$ cat config.mk
export PLATFORM = asap7
export DESIGN_NAME = dmem_arbiter
export DESIGN_NICKNAME = d
export VERILOG_FILES = /design/src/rtl/dmem_arbiter.sv
export SDC_FILE = /design/constraint.sdc
export NUM_CORES = 1
export LEC_CHECK = 0
export BUFFER_PORTS_ARGS = -buffer_cell BUFx2_ASAP7_75t_R
export CAP_MARGIN = 20
export CELL_PAD_IN_SITES_DETAIL_PLACEMENT = 1
export CELL_PAD_IN_SITES_GLOBAL_PLACEMENT = 1
export CORE_MARGIN = 1
export CORE_UTILIZATION = 18
export CORNER = BC
export DETAILED_ROUTE_END_ITERATION = 8
export PLACE_DENSITY_LB_ADDON = 0.1
export SLEW_MARGIN = 10
export SYNTH_ARGS = -nofsm -noshare
export SYNTH_HDL_FRONTEND = slang
export SYNTH_SLANG_ARGS = --single-unit
$ cat constraint.sdc
# times in ps, capacitances in fF
create_clock -name clock -period 270 [get_ports clock]
set_clock_uncertainty 20 [all_clocks]
set_input_delay 54 -clock clock [delete_from_list [all_inputs] [get_ports clock]]
set_output_delay 54 -clock clock [all_outputs]
set_load 1 [all_outputs]
$ cat src/rtl/dmem_arbiter.sv
// Data-memory arbiter: the processor M stage and the VGA reader share one RAM port.
// A starvation counter forces a VGA slot, and a return tag steers read data back.
module dmem_arbiter #(
  parameter int ADDR_W       = 12,
  parameter int DATA_W       = 32,
  parameter int STARVE_LIMIT = 8
) (
  input  logic              clock,
  input  logic              reset,
  input  logic              proc_req,
  input  logic              proc_wren,
  input  logic [ADDR_W-1:0] proc_addr,
  input  logic [DATA_W-1:0] proc_data,
  output logic              proc_stall,
  output logic              proc_rvalid,
  output logic [DATA_W-1:0] proc_rdata,
  input  logic              vga_req,
  input  logic [ADDR_W-1:0] vga_addr,
  output logic              vga_gnt,
  output logic              vga_rvalid,
  output logic [DATA_W-1:0] vga_rdata,
  output logic [ADDR_W-1:0] dmem_addr,
  output logic [DATA_W-1:0] dmem_data,
  output logic              dmem_wren,
  input  logic [DATA_W-1:0] dmem_q
);

  typedef enum logic [1:0] {
    OWN_NONE,
    OWN_PROC,
    OWN_VGA
  } owner_e;

  localparam logic [7:0] LIMIT = 8'(STARVE_LIMIT);

  owner_e     owner_q, owner_d;
  logic [7:0] starve_q, starve_d;
  logic       force_vga;
  logic       proc_gnt;
  logic       vga_gnt_w;

  // Every grant is gated by reset so nothing reaches the RAM while held.
  always_comb begin
    force_vga = reset && vga_req && proc_req
                && (starve_q == LIMIT);
    proc_gnt  = reset && proc_req && !force_vga;
    vga_gnt_w = reset && vga_req
                && (!proc_req || force_vga);
  end

  always_comb begin
    dmem_addr = vga_addr;
    dmem_data = '0;
    dmem_wren = 1'b0;
    if (proc_gnt) begin
      dmem_addr = proc_addr;
      dmem_data = proc_data;
      dmem_wren = proc_wren;
    end
  end

  always_comb begin
    starve_d = starve_q;
    if (!vga_req || vga_gnt_w) begin
      starve_d = '0;
    end else if (starve_q < LIMIT) begin
      starve_d = starve_q + 8'd1;
    end
  end

  // Stores produce no read data, so they leave the tag empty.
  always_comb begin
    owner_d = OWN_NONE;
    unique case (1'b1)
      proc_gnt && !proc_wren: owner_d = OWN_PROC;
      vga_gnt_w:              owner_d = OWN_VGA;
      default:                owner_d = OWN_NONE;
    endcase
  end

  always_ff @(posedge clock) begin
    if (!reset) begin
      starve_q <= '0;
      owner_q  <= OWN_NONE;
    end else begin
      starve_q <= starve_d;
      owner_q  <= owner_d;
    end
  end

  assign vga_gnt     = vga_gnt_w;
  assign proc_stall  = force_vga;
  assign proc_rvalid = (owner_q == OWN_PROC);
  assign vga_rvalid  = (owner_q == OWN_VGA);
  assign proc_rdata  = dmem_q;
  assign vga_rdata   = dmem_q;

endmodule

# ---- Word level (Yosys, flattened, before mapping)
# Cells that the tools add are included.
dict set report totals {
  reg_bits 10
  latchBits 0
  ram_bits 0
  mem_bits_ro 0
  output_inout_bits 113
  elab_cells 26
  n_memories 0
}
dict set report op_classes {
  n_addsub 1
  multipliers 0
  div_mod_pow 0
  order_cmp 1
  eq_ne 3
  shift 0
  n_mux 4
  n_bitwise 1
  n_reduce_logical 14
}
# cell n
set op_table {}
lappend op_table {{32-bit 2-to-1 mux} 1}
lappend op_table {{12-bit 2-to-1 mux} 1}
lappend op_table {{8-bit by 1-bit adder with 8-bit output, second input constant} 1}
lappend op_table {{8-bit by 4-bit equality test with 1-bit output, second input constant} 1}
lappend op_table {{8-bit by 4-bit less-than comparator with 1-bit output, second input constant} 1}
lappend op_table {{1-bit logical AND} 7}
lappend op_table {{1-bit zero test} 4}
lappend op_table {{2-bit case mux with 2 select lines} 1}
lappend op_table {{2-bit by 1-bit equality test with 1-bit output, second input constant} 1}
lappend op_table {{2-bit equality test, second input constant} 1}
lappend op_table {{1-bit logical OR} 2}
lappend op_table {{2-bit OR reduction} 1}
lappend op_table {{1-bit 2-to-1 mux} 1}
lappend op_table {{1-bit NOT} 1}

# ---- Longest topological paths before layout
# Gate-level depths: netlist of run 1.
dict set report depth {
  depth_word 7
  depth_mapped 5
  ltp_nobuf 4
}

# ---- Worst setup path after synthesis of run 1
# Ideal clock, no wire load.
dict set report synth_timing {
  path_kind {input to output}
  startpoint {input port vga_req}
  endpoint {output port dmem_data[10]}
  t_arrival_ps 166.2
  t_required_ps 196.0
  path_slack_ps 29.8
  path_stages 5
  n_path_buf 1
  path_cell_list {AND3x1 > AND4x2 > NOR2x2 > BUFx3 > AND2x2}
}
dict set report synth_via {
  elab_chain_len 6
}
# element line_no
set synth_rtl {}
lappend synth_rtl {{start: declaration} 17} ;# input logic vga_req,
lappend synth_rtl {{1-bit logical AND (2 in series)} 44} ;# force_vga = reset && vga_req && proc_req
lappend synth_rtl {{1-bit logical AND} 45} ;# && (starve_q == LIMIT);
lappend synth_rtl {{1-bit zero test} 46} ;# proc_gnt = reset && proc_req && !force_vga;
lappend synth_rtl {{1-bit logical AND} 46}
lappend synth_rtl {{32-bit 2-to-1 mux} 55} ;# if (proc_gnt) begin
lappend synth_rtl {{end: declaration} 23} ;# output logic [DATA_W-1:0] dmem_data,
# No other way between the ends.

# ---- Worst setup path in the final report of run 1
dict set report layout_timing {
  startpoint {register starve_q[5]}
  endpoint {output port dmem_data[7]}
}
dict set report layout_via {
  elab_chain_len 5
}
# element line_no
set layout_rtl {}
lappend layout_rtl {{start: declaration} 37} ;# logic [7:0] starve_q, starve_d;
lappend layout_rtl {{start signal: assignment} 86} ;# starve_q <= starve_d;
lappend layout_rtl {{8-bit by 4-bit equality test with 1-bit output} 45}
lappend layout_rtl {{1-bit logical AND} 45}
lappend layout_rtl {{1-bit zero test} 46}
lappend layout_rtl {{1-bit logical AND} 46}
lappend layout_rtl {{32-bit 2-to-1 mux} 55}
# No other way between the ends.

==> results.txt, run 1 <==
* Die extent in x: ~12 um
* Start of the worst register-to-register path: starve_q[0]
- The number of pins exceeding their max-slew limit in the final report was 0.
- DRC violation total after the first TritonRoute iteration: 3
- Routed M4 length: ~66 um
* Setup WS post-layout: -5.45 ps
- Clock-pin slew was measured on the worst setup and hold paths at approximately 15 ps.
* Combinational family with the most area after synthesis: buffers and inverters
* Area share of the leading cell type in the synthesized netlist: around 29%
* Slowest stage cell, crit path: DFFHQNx1
- Post-Synthesis Cell Area: between 15 and 20 um^2
* Insertion delay to the later sink of the worst-skew pair: about 30 ps
* Pin slew with the least headroom to its limit: roughly 27 ps
- Adder and majority cell fraction of the synthesized area: 0%
- Die footprint: roughly 140 um^2
- Summing the areas of all compound-gate instances in the mapped netlist gives between 10% and 20% of the synthesized area.
* Final Hold Vio Count: 0
* Startpoint of the worst hold path: proc_wren
- Share of post-route cells with drive strength above 1: 80.0%
- Wire segments on M3 add up to 192 um in the final route.
* Sum of overflow across all layers after global routing: 0
- In this run the standard cell core region covers 90.3 um^2.
- Setup repair after global routing could not meet its margin everywhere.
- Routability-driven placement finished with a final weighted congestion of ~0.53.
- The share of total power dissipated in sequential elements is between 30% and 40%.
- Summed over all nets, the switching power comes to ~0.046 mW.
- For this block, wires on M2 add up to 196 um.
* Highest-count cells in the layout ignoring fill and taps: BUFx2 (105), AND2x2 (36), BUFx3 (22), OA21x2 (13), AO21x1 (13)
* Wire length reported by the detailed router: around 540 um
- Across every metal layer, demand over resource in global routing totals 4.56%.
- First-pass DRT Iterations: 2
- Vert. Die Dim: 11.6 um
* Sequential element share of the synthesized area: between 10% and 20%
- After detailed routing, the average wire length per cell comes to 1.76 um.
- Final net count: around 330
* Cell internal pwr: 0.128 mW
- Sw Share: 26.4%
- Distinct cells, synth: 22
* Worst setup path category: reg -> out
* Post-DRT Antenna Nets: 0
* Number of antenna repair diodes: 0
* Leakage power of the design: roughly 16 nW
- CP cell instances: AND4x2, AND4x2, NOR2x2, BUFx6f, AND2x2, BUFx2
- Area fraction in and, or, nand and nor cells after synthesis: between 20 and 30%
- DR vias: ~1,600
- CP Capture Type: primary output
- Power per Cell Area: roughly 7400 nW/um^2
* Commonest non-fill, non-tap cell in the layout: BUFx2
- The number of nets handed over by synthesis was 267.
* Total of hold buffers inserted after clock tree synthesis: 0
- For this run, the slowest stage of the critical path takes a little over 40 ps.
- Maximum number of buffers from clock root to sink: 2
* Vias in the first global route: roughly 1,700
* Largest area contributor in the synthesized netlist: BUFx2
- Per report_power, the clock group accounts for 25.5% of the total.
- Aggregate negative setup slack: -95.2 ps
- The cell sitting at the root of the clock tree is a BUFx2.
- The cell count after synthesis came out at between 150 and 200.
* Avg Cell Area, Syn: about 0.096 um^2
* Post-synthesis to final-layout area growth: 41.6%
- Num CTS Buffers: 3
- Xor and xnor fraction of the mapped netlist area: less than 1%
* Port Buffers: ~110
* Worst hold slack: about 21 ps
* Clock tree from TritonCTS: done
* Fill cell instance count of the final layout: between 500 and 600
- Max-cap violations in this run came to 0.
- The worst path uses 102% of the clock period.
* Std cell rows: 35
* Fmax: between 3000 and 4000 MHz
* Critical path data required time: between 150 and 200 ps
* CP startpoint: starve_q[5]
- The initial utilization of the core area, before any placement, comes to around 18%.
* Min Tclk post-route: around 280 ps
- The clock net in this run drives a total of 10 sinks.
- The worst setup path is launched from a flip-flop.
- Yosys attributes the largest share of cell area to BUFx2 (29%), AND2x2 (19%), DFFHQNx1 (17%).
- Entering global routing, the biggest net connects 18 pins.
* Relative slew margins: around nine tenths
- I/O pins: just over 200
- The checks that failed: setup timing.
- IR analysis of the VDD net gives a maximum drop of 0.981 mV.
- Counting flops and latches in the post-synthesis netlist gives 10.
* DRC Markers: 0
- CTS built an H-tree with a depth of 1.
- Final HPWL from detailed placement: roughly 460 um
- Most common cell on crit path: AND4x2
* Synthesis warning total: 1
* Share of total power in combinational logic: approximately two fifths
- In this run the worst path has a maximum fanout of 17.
- In this run the worst hold path is classified as in -> reg.
* Setup violations, final: 24
* Total power: 0.174 mW
- The first global-routing pass estimated 808 um of wire.
* Endpoint arrival time on the critical path: 201 ps
- Using the TritonRoute via totals, the vias-per-cell ratio works out to ~5.2.
* Outcome: finished, violations left
Yosys cell counts:
cell type  number
AO21x1         13
NOR2x1          5
BUFx2          66
BUFx4f          1
OA211x2         2
AND2x2         36
OR2x2           1
AND3x1          5
DFFHQNx1       10
BUFx6f          1
AND4x2          2
OR3x1           1
NAND2x1         1
OA21x2         13
AND4x1          1
BUFx3           3
NOR2x2          1
AOI21x1         1
AOI221x1        1
INVx1           8
XNOR2x2         1
NAND3x1         1
cells by family after synthesis:
family / after synthesis
XOR/XNOR: 1
flip-flops: 10
AND/OR/NAND/NOR: 54
buffers and inverters: 79
AO/OA/AOI/OAI: 30
repair_timing:
action | in CTS | in global routing
endpoints found under the hold margin | 0 | 0
setup buffers | 8 | 0
setup endpoints to repair | 45 | 45
resized for setup | 10 | 1
cloned | 1 | 0
through the flow:
stage	area, um^2	setup WS (ps)	util [%]	instances
2_1_floorplan	16.7	29.8	-	174
3_3_place_gp	22.4	7.19	24.7	292
3_5_place_dp	22.4	7.09	24.7	292
4_1_cts	23.6	-5.28	26.2	305
5_1_grt	23.7	-13.1	26.2	305
6_report	23.7	-5.45	26.2	305
state kept, by name, indices dropped and copies added, names as in the netlist:
register,flops
owner_q,2
starve_q,8
layout make-up:
cell class / count / area (um^2) / area share (%)
well taps: 70 / 2.04 / 8.63
repair buffers: 128 / 9.91 / 41.9
multi-input cells: 85 / 8.11 / 34.3
clock buffers: 4 / 0.335 / 1.42
flip-flops and latches: 10 / 2.92 / 12.3
inverters: 8 / 0.350 / 1.48
power by group through the flow:
stage | Combinational, mW | Sequential, mW | Clock, mW
global route | 0.0767 | 0.0568 | 0.0468
floorplan | 0.0543 | 0.0589 | 0
global placement | 0.0710 | 0.0589 | 0
detailed placement | 0.0706 | 0.0589 | 0
CTS | 0.0738 | 0.0569 | 0.0449
finish | 0.0730 | 0.0569 | 0.0444
worst paths after layout:
check / endpoint / slack [ps] / cells past startpoint
max: dmem_data[7] / -5 / 6
min: owner_q[0] / 21 / 3
max reg2reg: owner_q[0] / 92 / 5
min reg2reg: starve_q[4] / 27 / 2
layer usage:
metal	part of all wire, %	GRT usage (%)	vias to the layer above
M7	0	0	-
M6	1.3	0.656	0
M5	14	3.31	30
M4	12	1.89	132
M3	36	7.76	133
M2	37	9.34	695
M1	-	-	611
worst max-delay path, delay by kind of cell, from the launching register on:
| kind | cells | cell delay [ps] |
|---|---|---|
| simple gates | 4 | 93 |
| buf+inv | 2 | 34 |
| flops | 1 | 40 |
(Power assumes the default switching activity.)
==> inputs of run 2 (changes only) <==
--- a/config.mk
+++ b/config.mk
@@ -5,12 +5,13 @@
 export SDC_FILE = /design/constraint.sdc
 export NUM_CORES = 1
 export LEC_CHECK = 0
+export ABC_AREA = 1
 export BUFFER_PORTS_ARGS = -buffer_cell BUFx2_ASAP7_75t_R
 export CAP_MARGIN = 20
 export CELL_PAD_IN_SITES_DETAIL_PLACEMENT = 1
 export CELL_PAD_IN_SITES_GLOBAL_PLACEMENT = 1
 export CORE_MARGIN = 1
-export CORE_UTILIZATION = 18
+export CORE_UTILIZATION = 23
 export CORNER = BC
 export DETAILED_ROUTE_END_ITERATION = 8
 export PLACE_DENSITY_LB_ADDON = 0.1
==> run 2 against run 1 <==
Net effect: the flow now finishes without violations; utilization grew 3.7 points; register-to-register slack worse by 4 ps; clock power is 26% lower; critical path depth is the same; non-clock buffer count fell by 7; synthesized cell count grew 13%; sequential power hardly changed; largest cell class is now multi-input combinational cells; largest power group unchanged.
==> results.txt, run 2 <==
- Sequential element share of the synthesized area: 13.0% (-4.4 points)
- The number of hold buffers added after CTS came to 0 (unchanged).
* Number of instances in the placed design: 311 (+6.5%)
- Endpoint with the worst hold slack: owner_q[0]
- Std cell rows: 36 (+2.9%)
* Number of vias per cell: 5.43 (+3.5%)
- In the post-synthesis netlist, the biggest area contributors are BUFx2 (22%), AND3x4 (22%), DFFHQNx1 (13%).
* DRC violation total after the first TritonRoute iteration: 16 (+13)
- Vias in the first global route: 1,863 (+11%)
- The final cell utilization of the core came to 29.9% (+3.7 points).
* Fill cell instance count of the final layout: 576 (+7.9%)
* Avg Cell Area, Syn: 0.114 um^2 (+19%)
* Critical R2R Capture: starve_q[1]
- Final non-filler cell area: 28.6 um^2 (+21%)
* Cell types with the highest counts after synthesis: BUFx2 (68), NOR2x1 (28), AND3x4 (24)
* Fraction of synthesis flops using an asynchronous set or reset pin: 0% (unchanged)
- The placer congestion estimate is 0.543 (+2.4%).
- Post-DRT Antenna Nets: 0 (unchanged)
* Final net count: 341 (+3.6%)
- The data arrival at the endpoint of the critical path came to 194 ps (-8 ps).
- Most flops, register: starve_q
- Leakage power of the design: 19.3 nW (+21%)
* Clock tree from TritonCTS: done
* Wire length of the first global-routing pass: 912 um (+13%)
* Wire length reported by the detailed router: 585 um (+9.1%)
- Wire per inst: 1.84 um (+4.7%)
- The largest buffer count on any clock path came to 2 (unchanged).
* Sum of overflow across all layers after global routing: 0 (unchanged)
* Clock root buffer: BUFx2
- Largest area contributor in the synthesized netlist: BUFx2
- In the synthesized netlist the dominant register cell turns out to be DFFHQNx1.
* Standard cell core area: 95.5 um^2 (+5.8%)
- Most instantiated library cell after synthesis: BUFx2
- The maximum clock frequency is 3730 MHz (+2.8%).
- Num CTS Buffers: 3 (unchanged)
- The netlist area before placement is 22.4 um^2 (+34%).
- The die area is 141 um^2 (+4.0%).
- The final number of hold-violating endpoints is 0 (unchanged).
- The worst-skew pair later-pin latency is 29 ps (about the same).
- DR vias: 1,727 (+7.9%)
* Power per Cell Area: 6050 nW/um^2 (-18%)
- The post-route fraction of the period consumed by the critical path is 99.2% (-2.8 points).
- The actual slew at the worst max-slew pin was 105 ps (+77.9 ps).
* Launching element type of the critical path: flip-flop
* Number of cell instances on the worst register-to-register path: 6 (+1)
* Clock tree sinks: 10 (unchanged)
* Area share of the leading cell type in the synthesized netlist: 22.1% (-6.7 points)
- Number of antenna repair diodes: 0 (unchanged)
- Maxcap violations: 0 (unchanged)
- Biggest fanout along the worst timing path: 15 (-2)
* Start of the worst register-to-register path: starve_q[1]
- Placement-stage cell area: 27.6 um^2 (+23%)
- The highest ir drop seen on vdd was 2.09 mV (+110%).
- The count of mapped cells out of synthesis was 196 (+13%).
* Min Tclk post-route: 268 ps (-7.59 ps)
* Outcome: finished, final reports clean
- Leaving out fill and tap cells, the most frequent cell in the layout is BUFx2.
- Sequential Area: 2.92 um^2 (unchanged)
* Highest-count cells in the layout ignoring fill and taps: BUFx2 (104), NOR2x1 (28), AND3x4 (24), AOI21x1 (16), BUFx3 (13)
* Distinct cells, synth: 20 (-9.1%)
- The global-route usage over all layers came to 5.09% (+0.53 points).
* Final count of pins violating max slew: 0 (unchanged)
- The area growth from synthesis to layout is 27.6%.
- By startpoint and endpoint, the worst setup path is classified as reg -> out.
- The min-delay analysis places its worst path in the category in -> reg.
- The area taken by multi-input logic gates came to 13.4 um^2 (+65%).
- Share of post-route cells with drive strength above 1: 69.1% (-11 points)
* Critical path data required time: 196 ps (about the same)
* Total of flip-flops plus latches after synthesis: 10 (unchanged)
* Largest registers: starve_q: 8 flops, owner_q: 2 flops
- Vert. Die Dim: 11.9 um (+2.0%)
- The number of stages on the worst hold path is 2 (-1).
- The sum of net half-perimeters after detailed placement is 505 um (+9.5%).
- Setup repair after global routing could not meet its margin everywhere.
- The count of endpoints failing setup in the final report is 0 (-100%).
- Startpoint of the worst hold path: proc_wren
* Relative slew margins: 67.3% (-24 points)
- The final routed DRC violation total was 0 (unchanged).
* Worst reg-to-reg setup slack: 88 ps (-4 ps)
* Net count after synthesis: 289 (+8.2%)
- I/O pins: 206 (unchanged)
- Non-filler instance count after layout: 318 (+4.3%)
* H-tree level count: 1 (unchanged)
- The die extent in x is 11.9 um (+2.0%).
* Flip-flop count of the largest register after layout: 8 (unchanged)
* First-pass DRT Iterations: 2 (unchanged)
- The synthesis warning total is 1 (unchanged).
- The clock-pin transition on the worst setup and hold timing paths came to 14 ps (about the same).
- Port Buffers: 109 (unchanged)
- CP Capture Type: primary output
- Initial Utilization: 23.4% (+4.9 points)
- Pin count of the biggest net entering global routing: 46 (+28)
## run 2: cell types whose count changed after synthesis, sizes merged, moves of 11 or more
cell   delta
AND2     -33
AND3     +32
NOR2     +27
AOI21    +15
OA21     -13
AO21     -11
## run 2: worst max path at each step
stage | end | slack (ps) | from
floorplan | dmem_data[0] | 42 | starve_q[3]
global placement | dmem_data[1] | 20 | reset
detailed placement | dmem_data[1] | 18 | reset
CTS | dmem_wren | -0.5 | starve_q[6]
global route | dmem_wren | -5 | starve_q[2]
finish | dmem_wren | 2 | starve_q[1]
## run 2: timing repair
| action | in CTS | in global routing |
|---|---|---|
| pin swaps | 1 | 11 |
| resized for setup | 2 | 11 |
| endpoints found under the hold margin | 0 | 0 |
| endpoints found under the setup margin | 12 | 45 |
| setup buffers | 1 | 3 |
## run 2: cell families after synthesis
group / Yosys count / share of synthesized area [%]
buf+inv: 81 / 27.3
simple gates: 85 / 49.3
xor+xnor: 1 / 0.716
flops: 10 / 13.0
compound gates: 19 / 9.64
## run 2: per-stage QoR
step	worst slack, ps	hold WS (ps)	total power, mW	TNS [ps]
6_report	2.14	12.1	0.173	0
5_1_grt	-4.62	11.1	0.180	-35.6
4_1_cts	-0.504	12.0	0.173	-0.833
3_5_place_dp	18.4	17.5	0.140	0
3_3_place_gp	20.3	17.8	0.141	0
2_1_floorplan	41.8	16.5	0.122	0
## run 2: power breakdown
part / total, mW / switching, mW / leakage (nW) / internal, mW
Combinational: 0.0828 / 0.0334 / 17.5 / 0.0494
Sequential: 0.0571 / 0.000464 / 1.64 / 0.0566
Clock: 0.0329 / 0.0179 / 0.130 / 0.0150
## run 2: metal layers
layer,up-vias,wire (um),track usage [%],share of wire (%)
M2,771,163,8.48,28
M4,134,86,4.10,15
M1,664,-,-,-
M7,-,0,0,0
M5,21,82,3.64,14
M6,0,2,0.367,0.34
M3,137,250,9.05,43
## run 2: area by class of cell
class                   count  area share [%]
clock buffers               3           0.765
multi-input cells         105            46.8
well taps                  72            7.35
inverters                   7            1.17
repair buffers            121            33.7
flip-flops and latches     10            10.2
## run 2: worst max-delay path: stages (launching register included)
cell and delay (ps):
DFFHQNx1 45, NAND2x1 17, NOR2x2 16, NAND3x2 22, BUFx6f 21, AND3x2 24, BUFx3 13
==> inputs of run 3 (changes only) <==
--- a/config.mk
+++ b/config.mk
@@ -14,7 +14,7 @@
 export CORE_UTILIZATION = 23
 export CORNER = BC
 export DETAILED_ROUTE_END_ITERATION = 8
-export PLACE_DENSITY_LB_ADDON = 0.1
+export PLACE_DENSITY = 0.8
 export SLEW_MARGIN = 10
 export SYNTH_ARGS = -nofsm -noshare
 export SYNTH_HDL_FRONTEND = slang
==> run 3 against run 2 <==
Net effect: the run now ends with setup timing unresolved; non-clock buffer count grew 6; routed wire length shrank 2.9%; critical path depth shrank 1; via count grew 3.1%; register-to-register slack gained 2 ps; combinational power grew 6.4%; die area is the same; count of clock-buffer cells in the layout grew 1; maximum frequency shrank 3.0%; clock power grew 34%.
==> results.txt, run 3 (synthesis results as in run 2) <==
* Outcome: finished, violations left
* Violations in the final reports: setup timing
* Maximum number of buffers from clock root to sink: 2 (unchanged)
* Wire per inst: 1.75 um (-5.0%)
- The register with the most flip-flops in the final layout is starve_q.
* Clock root buffer: BUFx2
* Worst setup path category: in -> out
- Flip-flop count of the largest register after layout: 8 (unchanged)
- The layer flagged by global routing as most heavily used is M3.
* Commonest non-fill, non-tap cell in the layout: BUFx2
* Routed wl M3: 260 um (+4.0%)
- The final critical-path required period is 276 ps (+8.17 ps).
* Share of post-route cells with drive strength above 1: 72.3% (+3.2 points)
- Setup repair after global routing could not meet its margin everywhere.
- Walking the worst path, the cells encountered are BUFx2, AND2x2, BUFx24, AND3x4, BUFx2.
- The number of port buffers came to 109 (unchanged).
- Pin count of the biggest net entering global routing: 46 (unchanged)
* Launching element type of the critical path: input port
- The initial core utilization is 23.4% (unchanged).
* Fill cell instance count of the final layout: 577 (+0.17%)
- Pin slew with the least headroom to its limit: 108 ps (+2.98 ps)
- The total clock sinks is 10 (unchanged).
* Final Hold Vio Count: 0 (unchanged)
- Num CTS Buffers: 3 (unchanged)
- The detailed-route via count was 1,781 (+3.1%).
* Fmax: 3620 MHz (-3.0%)
- Final HPWL from detailed placement: 476 um (-5.7%)
* Endpoint arrival time on the critical path: 202 ps (+8 ps)
* Insertion delay to the later sink of the worst-skew pair: 29 ps (about the same)
- The number of levels in the clock H-tree came to 1 (unchanged).
* Setup WS post-layout: -6.04 ps (-8.17 ps)
* Power per Cell Area: 6340 nW/um^2 (+4.8%)
* Worst path bufs/invs: 3 (+1)
* Clock tree from TritonCTS: done
- The M4 track demand over resource was 2.65% (-1.5 points).
- Maximum resistive drop on vdd: 1.67 mV (-20%)
- The clock-pin transition on the worst setup and hold timing paths is 15 ps (about the same).
- Period Utilization, post-route: 102% (+3.0 points)
- Vias in the first global route: 1,906 (+2.3%)
- Standard cell core area: 95.5 um^2 (unchanged)
- The floorplan die height was 11.9 um (unchanged).
* Std cell rows: 36 (unchanged)
- Leakage power of the design: 20.7 nW (+7.3%)
- Start of the worst register-to-register path: starve_q[3]
- The global-route usage over all layers came to 4.89% (-0.20 points).
* Worst slack at placement: 16.1 ps (-2.27 ps)
* Worst reg-to-reg setup slack: 90 ps (+2 ps)
- The number of stages on the worst hold path was 2 (unchanged).
- Final count of pins violating max slew: 0 (unchanged)
* Setup violations, final: 14 (+14)
* Post-synthesis to final-layout area growth: 33.2%
- The total stage count of the critical path came to 5 (-1).
- Sum of overflow across all layers after global routing: 0 (unchanged)
* Highest-count cells in the layout ignoring fill and taps: BUFx2 (102), AND3x4 (24), NOR2x1 (22), BUFx3 (22), AOI21x1 (16)
- STA classifies the critical path endpoint as a primary output.
* Path type of the worst min-delay path: in -> reg
- Crit-path leading delay family: simple AND/OR/NAND/NOR gates
- Maxcap violations: 0 (unchanged)
- Die footprint: 141 um^2 (unchanged)
* Routed M4 length: 60 um (-30%)
* Layout Utilization: 31.2% (+1.3 points)
- The via density per instance was 5.48 (+0.91%).
- The final routed DRC violation total is 0 (unchanged).
- Relative slew margins: 66.3% (-0.93 points)
* Routing usage on M3: 9.72% (+0.67 points)
- The M2 usage was 8.36% (-0.11 points).
- Placer's final routability congestion estimate: 0.545 (+0.33%)
- Die extent in x: 11.9 um (unchanged)
- Number of antenna repair diodes: 0 (unchanged)
- The antenna violation net count after detailed routing was 0 (unchanged).
- The number of iterations in the first detailed-routing pass is 2 (unchanged).
- The largest registers in the layout are starve_q: 8 flops, owner_q: 2 flops.
- The required arrival time at the worst endpoint is 196 ps (about the same).
* Number of cell instances on the worst register-to-register path: 7 (+1)
- The final hold slack was 11.3 ps (-0.728 ps).
- The number of top-level design ports was 206 (unchanged).
* Most common cell on crit path: BUFx2
* M2 wire length: 173 um (+6.1%)
* CP startpoint: reset
* Slowest stage cell, crit path: AND3x4
- Wire length reported by the detailed router: 568 um (-2.9%)
- Biggest fanout along the worst timing path: 45 (+30)
* Final net count: 347 (+1.8%)
* DRC violation total after the first TritonRoute iteration: 16 (unchanged)
- The biggest cell delay along the critical path is 43 ps (-2 ps).
- Wire length of the first global-routing pass: 869 um (-4.7%)
- The startpoint identified for the worst hold timing path is proc_wren.
-- run 3: per-stage QoR --
| stage | cell area, um^2 | instances | TNS, ps | power [mW] |
|---|---|---|---|---|
| after floorplan | 22.4 | 196 | 0 | 0.122 |
| after global placement | 27.7 | 309 | 0 | 0.141 |
| after detailed placement | 27.7 | 309 | 0 | 0.142 |
| after CTS | 28.6 | 317 | 0 | 0.186 |
| after global routing | 29.8 | 325 | -258 | 0.195 |
| final | 29.8 | 325 | -53.4 | 0.189 |
-- run 3: worst paths after layout --
check,to
setup reg to reg,starve_q[2]
setup / recovery,dmem_data[25]
hold reg to reg,starve_q[5]
hold / removal,owner_q[0]
-- run 3: power breakdown --
| part | switching [mW] | leakage, nW | internal (mW) |
|---|---|---|---|
| Clock | 0.0202 | 0.217 | 0.0238 |
| Sequential | 0.000441 | 1.64 | 0.0565 |
| Combinational | 0.0353 | 18.8 | 0.0528 |
-- run 3: layout make-up --
type | instances | area [um^2] | area share [%]
well taps | 72 | 2.10 | 7.04
clock buffers | 4 | 0.335 | 1.12
multi-input cells | 105 | 13.7 | 46.0
inverters | 7 | 0.335 | 1.12
repair buffers | 127 | 10.4 | 34.9
flip-flops and latches | 10 | 2.92 | 9.78
-- run 3: what timing repair did --
item,in CTS,in global routing
gates cloned,1,0
setup buffers,3,8
pin swaps,1,11
resized for setup,3,17
setup endpoints to repair,36,44
hold buffers,0,0
-- run 3: routing by layer --
layer / part of all wire [%] / vias up
M7: 0 / -
M6: 0.70 / 0
M5: 12 / 27
M4: 11 / 128
M3: 46 / 140
M2: 30 / 809
M1: - / 677
